--- config.mk ---
export PLATFORM = asap7
export DESIGN_NAME = fproc_meas_resp
export DESIGN_NICKNAME = d
export VERILOG_FILES = /design/src/rtl/fproc_meas_resp.sv
export SDC_FILE = /design/constraint.sdc
export NUM_CORES = 1
export LEC_CHECK = 0
export ABC_CLOCK_PERIOD_IN_PS = 260
export BUFFER_PORTS_ARGS = -buffer_cell BUFx2_ASAP7_75t_R
export CORE_UTILIZATION = 30
export CORNER = TC
export DETAILED_ROUTE_END_ITERATION = 12
export HOLD_SLACK_MARGIN = 3.0
export PLACE_DENSITY = 0.66
export SLEW_MARGIN = 20
export SYNTH_ARGS = -nofsm -noshare
export SYNTH_HDL_FRONTEND = slang
export SYNTH_SLANG_ARGS = --single-unit
--- constraint.sdc ---
# times in ps, capacitances in fF
create_clock -name clk -period 260 [get_ports clk]
set_clock_uncertainty 10 [all_clocks]
set_input_delay 52 -clock clk [delete_from_list [all_inputs] [get_ports clk]]
set_output_delay 52 -clock clk [all_outputs]
set_load 1 [all_outputs]
--- src/rtl/fproc_meas_resp.sv ---
// Measurement responder for the fproc interface: latches per-channel result bits and answers each core's
// immediate or wait-mode request. Optional wait timeout is enabled by defining FPROC_TIMEOUT_EN.
module fproc_meas_resp #(
  parameter int N_CORES        = 4,
  parameter int N_MEAS         = 8,
  parameter int FPROC_ID_WIDTH = 8,
  parameter int DATA_WIDTH     = 32,
  parameter int TIMEOUT_CYCLES = 1024
) (
  input  logic                           clk,
  input  logic                           reset,
  input  logic [N_CORES-1:0]             fproc_enable,
  input  logic [N_CORES*FPROC_ID_WIDTH-1:0] fproc_id,
  output logic [N_CORES-1:0]             fproc_ready,
  output logic [N_CORES*DATA_WIDTH-1:0]  fproc_data,
  input  logic [N_MEAS-1:0]              meas,
  input  logic [N_MEAS-1:0]              meas_valid,
  output logic [N_CORES-1:0]             busy
);

  localparam int IW = FPROC_ID_WIDTH - 1;
  localparam int KW = (N_MEAS > 1) ? $clog2(N_MEAS) : 1;

  // Handshake: fproc_enable[c] is a one-cycle request accepted only in IDLE; fproc_ready[c] is a
  // one-cycle response pulse (the RESP state) with fproc_data[c] valid in that cycle and held afterwards.
  typedef enum logic [1:0] {IDLE, WAIT, RESP} state_t;

  logic [N_MEAS-1:0] stored_q, stored_d;
  logic [N_MEAS-1:0] seen_q, seen_d;

  function automatic logic [DATA_WIDTH-1:0] resp_word(input logic tmo, input logic seen,
                                                       input logic res);
    logic [DATA_WIDTH-1:0] w;
    w = '0;
    w[DATA_WIDTH-1] = tmo;
    w[1] = seen;
    w[0] = res;
    return w;
  endfunction

  always_comb begin
    stored_d = (stored_q & ~meas_valid) | (meas & meas_valid);
    seen_d   = seen_q | meas_valid;
  end

  always_ff @(posedge clk or posedge reset) begin
    if (reset) begin
      stored_q <= '0;
      seen_q   <= '0;
    end else begin
      stored_q <= stored_d;
      seen_q   <= seen_d;
    end
  end

  for (genvar c = 0; c < N_CORES; c++) begin : g_core
    state_t                state_q, state_d;
    logic [KW-1:0]         chan_q, chan_d;
    logic [DATA_WIDTH-1:0] data_q, data_d;
    logic [IW-1:0]         req_idx;
    logic [KW-1:0]         req_k;
    logic                  req_wait;
    logic                  req_ok;

    assign req_idx  = fproc_id[c*FPROC_ID_WIDTH +: IW];
    assign req_wait = fproc_id[c*FPROC_ID_WIDTH + IW];
    assign req_k    = req_idx[KW-1:0];
    assign req_ok   = {1'b0, req_idx} < (IW+1)'(N_MEAS);

`ifdef FPROC_TIMEOUT_EN
    localparam int CW = $clog2(TIMEOUT_CYCLES + 1);
    logic [CW-1:0] cnt_q, cnt_d;
`endif

    always_comb begin
      state_d = state_q;
      chan_d  = chan_q;
      data_d  = data_q;
`ifdef FPROC_TIMEOUT_EN
      cnt_d   = cnt_q;
`endif
      case (state_q)
        IDLE: begin
          if (fproc_enable[c]) begin
            chan_d = req_k;
            if (!req_ok) begin
              state_d = RESP;
              data_d  = '0;
            end else if (!req_wait) begin
              // Same-cycle measurement bypasses the store.
              state_d = RESP;
              data_d  = resp_word(1'b0, seen_q[req_k] | meas_valid[req_k],
                                  meas_valid[req_k] ? meas[req_k] : stored_q[req_k]);
            end else if (meas_valid[req_k]) begin
              state_d = RESP;
              data_d  = resp_word(1'b0, 1'b1, meas[req_k]);
            end else begin
              state_d = WAIT;
`ifdef FPROC_TIMEOUT_EN
              cnt_d   = CW'(1);
`endif
            end
          end
        end
        WAIT: begin
          if (meas_valid[chan_q]) begin
            state_d = RESP;
            data_d  = resp_word(1'b0, 1'b1, meas[chan_q]);
`ifdef FPROC_TIMEOUT_EN
          end else if (cnt_q == CW'(TIMEOUT_CYCLES)) begin
            state_d = RESP;
            data_d  = resp_word(1'b1, seen_q[chan_q], stored_q[chan_q]);
          end else begin
            cnt_d = cnt_q + 1'b1;
`endif
          end
        end
        RESP:    state_d = IDLE;
        default: state_d = IDLE;
      endcase
    end

    always_ff @(posedge clk or posedge reset) begin
      if (reset) begin
        state_q <= IDLE;
        chan_q  <= '0;
        data_q  <= '0;
`ifdef FPROC_TIMEOUT_EN
        cnt_q   <= '0;
`endif
      end else begin
        state_q <= state_d;
        chan_q  <= chan_d;
        data_q  <= data_d;
`ifdef FPROC_TIMEOUT_EN
        cnt_q   <= cnt_d;
`endif
      end
    end

    assign fproc_ready[c]                    = (state_q == RESP);
    assign busy[c]                           = (state_q != IDLE);
    assign fproc_data[c*DATA_WIDTH +: DATA_WIDTH] = data_q;
  end

endmodule

== Word-level counts from Yosys, hierarchy flattened ==
Index checks and enable logic that the tools add are counted.
Word-level totals
  bits in registers: 164
  input port bits: 54
  output and inout bits: 136
  word-level logic and storage cells: 179
Cells by class
  magnitude comparators: 12
  equality and inequality tests: 20
  muxes and demuxes: 100
  bitwise gates (word level): 9
  reductions and logical operators: 24
Operators with widths (number)
  $mux W32: 20
  $pmux W32 S2: 4
  $bmux W1 S3: 24
  $mux W2: 20
  $lt A3 B4 Y1 const B: 8
  $lt A7 B4 Y1 const B: 4
  $mux W1: 28
  $and A8 B8 Y8: 2
  $ne A2 B2 Y1 const B: 8
  $ne A4 B4 Y1 const B: 4
  $or A8 B8 Y8: 2
  $pmux W2 S2: 4
  $reduce_and A2 Y1: 8
  $reduce_and A4 Y1: 4
  $reduce_bool A2 Y1: 8
  $eq A2 B1 Y1 const B: 4
  $eq A2 B2 Y1 const B: 4
  $logic_not A2 Y1: 4
  $not A8 Y8: 1
  $or A1 B1 Y1: 4

== Logic depth before layout (Yosys ltp) ==
Gate-level depths: netlist of the first run.
  depth in word-level cells: 7
  depth in mapped cells: 9
  mapped depth without buffers: 7

== Worst setup path after synthesis of the first run ==
OpenSTA, ideal clock, no wires.
  path kind: input port to flip-flop
  start: in fproc_id[9]
  end: reg g_core[1].data_q[0]
  library setup time: 28.5 ps
  data arrival time: 254.5 ps
  path slack: -33.0 ps
  stages on the path: 9
  buffers on the path: 2
  cells stage by stage: BUFx3 > BUFx3 > NOR2x1 > AO21x1 > AND3x1 > OR4x1 > AO21x1 > OA21x2 > AOI22x1
Between the ends
  cells in the longest elaborated chain, start to end: 7
Ends and longest elaborated chain
  start: declaration: line 13  | input logic [N_CORES*FPROC_ID_WIDTH-1:0] fproc_id,
  $bmux W1 S3 (on tied branches): line 93, 94, 96
  $mux W1 (on tied branches): line 93, 94, 96
  $mux W1 or $mux W32 (tied branches): line 93, 94
  $mux W32: line 89  | end else if (!req_wait) begin
  $mux W32: line 86  | if (!req_ok) begin
  $mux W32: line 84  | if (fproc_enable[c]) begin
  $pmux W32 S2: line 82  | case (state_q)
  end signal: assignment: line 134  | data_q <= data_d;
  end: declaration: line 59  | logic [DATA_WIDTH-1:0] data_q, data_d;
Parallel ways exist; a longest one is shown, timed or not. The select of a mux whose other input is x is not followed.
A chain may end at the register's enable or synchronous reset.

== Final worst setup path of the first run ==
  start: reg g_core[0].chan_q[0]
  end: reg g_core[0].data_q[0]
Between the ends
  cells in the longest elaborated chain, start to end: 4
Ends and longest elaborated chain
  start: declaration: line 58  | logic [KW-1:0] chan_q, chan_d;
  start signal: assignment: line 133  | chan_q <= chan_d;
  $bmux W1 S3 (on tied branches): line 106, 108
  $mux W1 (on tied branches): line 106, 108
  $ne A2 B2 Y1 (no line) or $mux W32 (tied branches)
  $reduce_and A4 Y1 (no line) or $pmux W32 S2 (tied branches)
  end signal: assignment: line 134
  end: declaration: line 59
Parallel ways exist; a longest one is shown, timed or not. The select of a mux whose other input is x is not followed.

==> results of run 1 <==
==> flip-flops by register name, summed over array words and instances (netlist names) <==
signal,cells
g_core.chan_q,12
g_core.data_q,8
g_core.state_q,8
seen_q,8
stored_q,8
==> per-stage QoR <==
step,TNS (ps),setup WS (ps),instance area [um2],instances,hold slack (ps)
final,-159.3,-29.26,90.31,1021,6.631
after global routing,-268.3,-40.39,90.31,1021,3.675
after CTS,-156.5,-30.09,89.56,1015,5.625
after detailed placement,-408.6,-46.17,87.45,995,43.71
after global placement,-387.9,-43.43,87.45,995,43.38
after floorplan,-96.32,-17.79,80.37,848,41.63
==> routing by layer <==
| metal | up-vias | share of wire (%) | global-route usage, % |
|---|---|---|---|
| M1 | 2449 | - | - |
| M2 | 3412 | 35 | 17.01 |
| M3 | 509 | 46 | 15.46 |
| M4 | 130 | 12 | 2.771 |
| M5 | 0 | 6.5 | 3.120 |
| M6 | 0 | 0 | 0 |
| M7 | - | 0 | 0 |
==> cells in the mapped netlist (4+ instances only) <==
master       number
NOR2x1           25
OR4x1            13
BUFx3             5
AO32x1            4
OR3x1            23
AND2x2           16
OAI21x1           5
OR5x1             4
INVx1            70
BUFx6f           10
OA21x2           51
DFFASRHQNx1      44
AOI21x1           7
OA211x2          74
NAND2x1         121
BUFx2           146
AND3x1           11
AO21x1           39
==> logic make-up after synthesis <==
logic type / count (synthesis) / synth area share, %
buffers and inverters: 235 / 21.96
other: 2 / 0.1208
AND/OR/NAND/NOR: 218 / 26.95
flip-flops: 44 / 23.03
AO/OA/AOI/OAI: 187 / 27.94
==> worst reg2reg max path, delay by kind of cell (launching register included) <==
kind,cells,stage delay [ps]
simple gates,2,79
buf+inv,1,29
compound gates,4,93
flops,1,76
==> path summary, 6_finish.rpt <==
kind / from / endpoint / slack (ps) / depth (start not counted)
max: g_core[0].chan_q[0] / g_core[0].data_q[0] / -29 / 7
min: fproc_id[18] / g_core[2].chan_q[2] / 7 / 2
max reg2reg: g_core[0].chan_q[0] / g_core[0].data_q[0] / -29 / 7
min reg2reg: seen_q[4] / seen_q[4] / 42 / 1
max in group asynchronous: reset / g_core[1].data_q[0] / 154 / 4
min in group asynchronous: reset / g_core[0].chan_q[0] / 14 / 3
==> repair_timing <==
action | in CTS | in global routing
endpoints found under the setup margin | 13 | 20
hold buffers | 1 | 1
endpoints found under the hold margin | 17 | 1
setup buffers | 12 | 5
pin swaps | 14 | 17
resized for setup | 7 | 7
==> area by class of cell <==
type / count / area [um2] / area share [%]
Inverter: 73 / 3.353 / 3.713
Clock buffer: 5 / 0.5103 / 0.5651
Multi-Input combinational cell: 405 / 40.23 / 44.54
Sequential cell: 44 / 16.68 / 18.47
Timing Repair Buffer: 213 / 18.76 / 20.78
Tap cell: 114 / 3.324 / 3.681
Tie cell: 164 / 7.173 / 7.943
Clock inverter: 3 / 0.2770 / 0.3067
==> where the power goes <==
part           switching, W  leakage, nW  internal [W]
clock network     0.0000803        0.929     0.0000414
logic              0.000170         60.7      0.000179
registers         0.0000155         7.99      0.000183
total              0.000266         69.7      0.000403
==> impl_metrics.yaml, run 1 <==
sta:
  slew_headroom_pct: 69.61
  worst_slack_ps: -29.26
  period_minus_slack_ps: 289.3
  tightest_slew_ps: 97.25
  hold_viol: 0
  setup_viol: 12
  fmax_mhz: 3457
  rsz0062_at_grt: "yes"
  finalMaxSlewViolations: 0
  period_share_pct: 111.3
route:
  vias: 6500
  drc_errors: 0
  viasPerCell: 6.366
  m2_length_um: 701
  drtIter0Drc: 138
  wl_m3_um: 937
  wl_um: 2022
  firstDrtPassIters: 4
  final_antenna_net_count: 0
  wl_m4_um: 251
  wl_per_cell_um: 1.980
floorplan:
  die_area_um2: 307.6
  die_w_um: 17.54
  die_y_um: 17.54
  start_util_pct: 30.37
  rows: 57
  io_pins: 190
  coreArea_um2: 238.5
critical_path:
  cp-start-kind: "flip-flop"
  crit_slowest_cell: "DFFASRHQNx1"
  path_cells: "BUFx3 > OA211x2 > AO21x1 > OR4x1 > AOI21x1 > AND4x1 > AOI21x1"
  critPathMaxStageDelay_ps: 76
  cp-end-kind: "flip-flop"
  critPathMaxFanout: 5
  arrival_ps: 341
  path_common_cell: "AOI21x1"
  worst-path-buf-inv: 1
  required_ps: 312
  crit_type: "flip-flop to flip-flop"
  critical-path-top-delay-family: "compound AO/OA/AOI/OAI gates"
cts:
  clockRootBuffer: "BUFx4"
  clock_path_buffers: 2
  cts.clk_slew.worst_paths_ps: 34
  clkSinkCount: 44
  clk_latency_ps: 62
  cts_made_buffers: 5
  cts_tree: "done"
  h-tree-depth: 2
layout:
  diodes: 0
  postLayoutCoreUtil_pct: 37.86
  n_fill_cell: 1293
  drive_above_1_share_pct: 41.90
  fin_nets: 960
  area_growth_pct: 24.68
  layout_common_cells: "BUFx3, TIELOx1, NAND2x1"
  final_common_cell: "BUFx3"
outcome:
  status: "finished, violations left"
  violations: "setup timing"
grt:
  overflow: 0
  grt_pass1_wl_um: 3001
  grt_max_degree: 20
  grtUsageTotal_pct: 7.833
  grt_pass1_vias: 5943
synthesis:
  syn_inst: 686
  ys_seq_elements: 44
  synth.top_cell.area_share_pct: 23.03
  yosys_warnings: 1
  synth-seq-area-share_pct: 23.03
  synth_area_um2: 72.43
  synth_ff_type: "DFFASRHQNx1"
  synth.area.top_cells: "DFFASRHQNx1, BUFx2, NAND2x1, OA211x2, OA21x2"
  avgSynthCellArea_um2: 0.1056
  synth_cell_types: 32
  synthArstFlopShare_pct: 100.0
  synth_top_area_cell: "DFFASRHQNx1"
power_and_ir_drop:
  p_leak_nw: 69.65
  finalPower_w: 0.0006690
  p_per_area_mw_per_mm2: 7408
  ir_worst_vdd_mv: 2.684
hold_path:
  hold_class: "primary input to flip-flop"
place:
  dp_hpwl_um: 1642
  place_congestion: 0.5801
  io_buffers: 69
run:
  drv_cap: 0
No activity file was read; power rests on OpenSTA's default activity.
==> run 2: changes to the inputs <==
--- a/config.mk
+++ b/config.mk
@@ -11,7 +11,7 @@
 export CORNER = TC
 export DETAILED_ROUTE_END_ITERATION = 12
 export HOLD_SLACK_MARGIN = 3.0
-export PLACE_DENSITY = 0.66
+export PLACE_DENSITY = 0.6
 export SLEW_MARGIN = 20
 export SYNTH_ARGS = -nofsm -noshare
 export SYNTH_HDL_FRONTEND = slang
==> impl_metrics.yaml, run 2 (synthesis gave the netlist of run 1 again) <==
sta:
  hold_viol: 0
  setup_viol: 14
  rsz0062_at_grt: "yes"
  slew_headroom_pct: 76.58
  worst_slack_ps: -36.85
  tightest_slew_ps: 74.93
  period_share_pct: 114.2
  finalMaxSlewViolations: 0
  period_minus_slack_ps: 296.8
  fmax_mhz: 3369
route:
  final_antenna_net_count: 0
  wl_per_cell_um: 1.965
  wl_um: 1994
  firstDrtPassIters: 6
  vias: 6404
  drtIter0Drc: 112
  viasPerCell: 6.309
  drc_errors: 0
cts:
  cts_made_buffers: 5
  h-tree-depth: 2
  clock_path_buffers: 2
  clkSinkCount: 44
  clockRootBuffer: "BUFx4"
  clk_latency_ps: 63
  cts_tree: "done"
  cts.clk_slew.worst_paths_ps: 33
outcome:
  status: "finished, violations left"
  violations: "setup timing"
critical_path:
  worst-r2r-setup-slack_ps: -37
  crit_type: "flip-flop to flip-flop"
  arrival_ps: 347
  r2r-end: "g_core[0].data_q[0]"
  endpoint: "g_core[0].data_q[0]"
  cp-start-kind: "flip-flop"
  cp-end-kind: "flip-flop"
  r2r-start: "g_core[0].chan_q[0]"
  crit_start: "g_core[0].chan_q[0]"
  required_ps: 310
  critPathMaxFanout: 9
  ff2ff_path_depth: 7
layout:
  fin_nets: 954
  multi_input_area_um2: 40.34
  layout_common_cells: "TIELOx1, BUFx3, NAND2x1"
  regMostFlops: "g_core.chan_q"
  n_fill_cell: 1365
  largest_reg_flops: 12
  area_growth_pct: 24.18
  drive_above_1_share_pct: 41.51
  diodes: 0
  postLayoutCoreUtil_pct: 37.71
  final_design_area_no_fill_um2: 89.94
  seqCellArea_um2: 16.68
  final_common_cell: "TIELOx1"
floorplan:
  die_w_um: 17.54
  coreArea_um2: 238.5
  die_y_um: 17.54
  die_area_um2: 307.6
  rows: 57
  start_util_pct: 30.37
  io_pins: 190
power_and_ir_drop:
  p_per_area_mw_per_mm2: 7483
  p_switching_w: 0.0002699
  finalPower_w: 0.0006730
  ir_worst_vdd_mv: 2.444
  p_leak_nw: 68.93
  combPwrFrac_pct: 51.4
  netSwitchingFraction_pct: 40.11
  internal_power_w: 0.0004030
  power_frac_seq_pct: 29.5
  power.share.clock_pct: 19.0
place:
  dp_hpwl_um: 1594
  place_area_um2: 86.72
  place_congestion: 0.5882
  io_buffers: 69
grt:
  grt_pass1_vias: 5719
  grtUsageTotal_pct: 7.549
  grt_pass1_wl_um: 2895
  grt_max_degree: 31
  overflow: 0
hold_path:
  hold_class: "primary input to async pin"
run:
  drv_cap: 0
[run 2: worst max-delay path: stages (launching register included)]
cell         delay, ps
DFFASRHQNx1         84
BUFx3               39
AO21x1              25
AND3x1              19
OR4x1               41
AOI21x1             26
AND4x1              39
AOI21x1             10
[run 2: per-layer routing]
layer  track usage, %  up-vias  routed length, um
M7                  0        -                  0
M6                  0        0                  0
M5              2.749        0                108
M4              2.515      125                233
M3              14.47      464                923
M2              17.29     3378                728
M1                  -     2437                  -
[run 2: layout make-up]
cell class | instances | area share, %
flip-flops and latches | 44 | 18.54
multi-input cells | 405 | 44.85
tie cells | 164 | 7.975
well taps | 114 | 3.696
inverters | 73 | 3.712
repair buffers | 207 | 20.28
clock buffers | 5 | 0.5674
clock inverters | 3 | 0.3728
[run 2: timing repair]
item	in CTS	in global routing
hold endpoints to repair	16	2
endpoints found under the setup margin	17	19
pin swaps	13	11
cloned	0	1
setup buffers	9	7
gates resized for setup	8	7
hold buffers	3	2
[run 2: how the worst min path moves through the flow]
stage,from,slack (ps),end
2_1_floorplan,seen_q[4],42,seen_q[4]
3_3_place_gp,seen_q[4],43,seen_q[4]
3_5_place_dp,seen_q[4],44,seen_q[4]
4_1_cts,fproc_id[18],4,g_core[2].chan_q[2]
5_1_grt,reset,3,g_core[2].data_q[0]
6_report,reset,4,g_core[2].data_q[0]
[run 2: power groups by stage]
stage / sequential (W) / combinational (W) / clock, W
floorplan: 0.000199 / 0.000271 / 0
global placement: 0.000204 / 0.000330 / 0
detailed placement: 0.000204 / 0.000330 / 0
CTS: 0.000198 / 0.000339 / 0.000132
global route: 0.000200 / 0.000362 / 0.000137
finish: 0.000199 / 0.000346 / 0.000128
[run 2: metrics by stage]
step | setup slack [ps] | cells | TNS (ps) | hold WS (ps)
after floorplan | -17.79 | 848 | -96.32 | 41.63
after global placement | -49.56 | 986 | -449.5 | 43.32
after detailed placement | -51.08 | 986 | -453.6 | 43.83
after CTS | -34.54 | 1005 | -161.1 | 4.286
after global routing | -42.52 | 1015 | -290.8 | 3.239
final | -36.85 | 1015 | -194.2 | 3.790
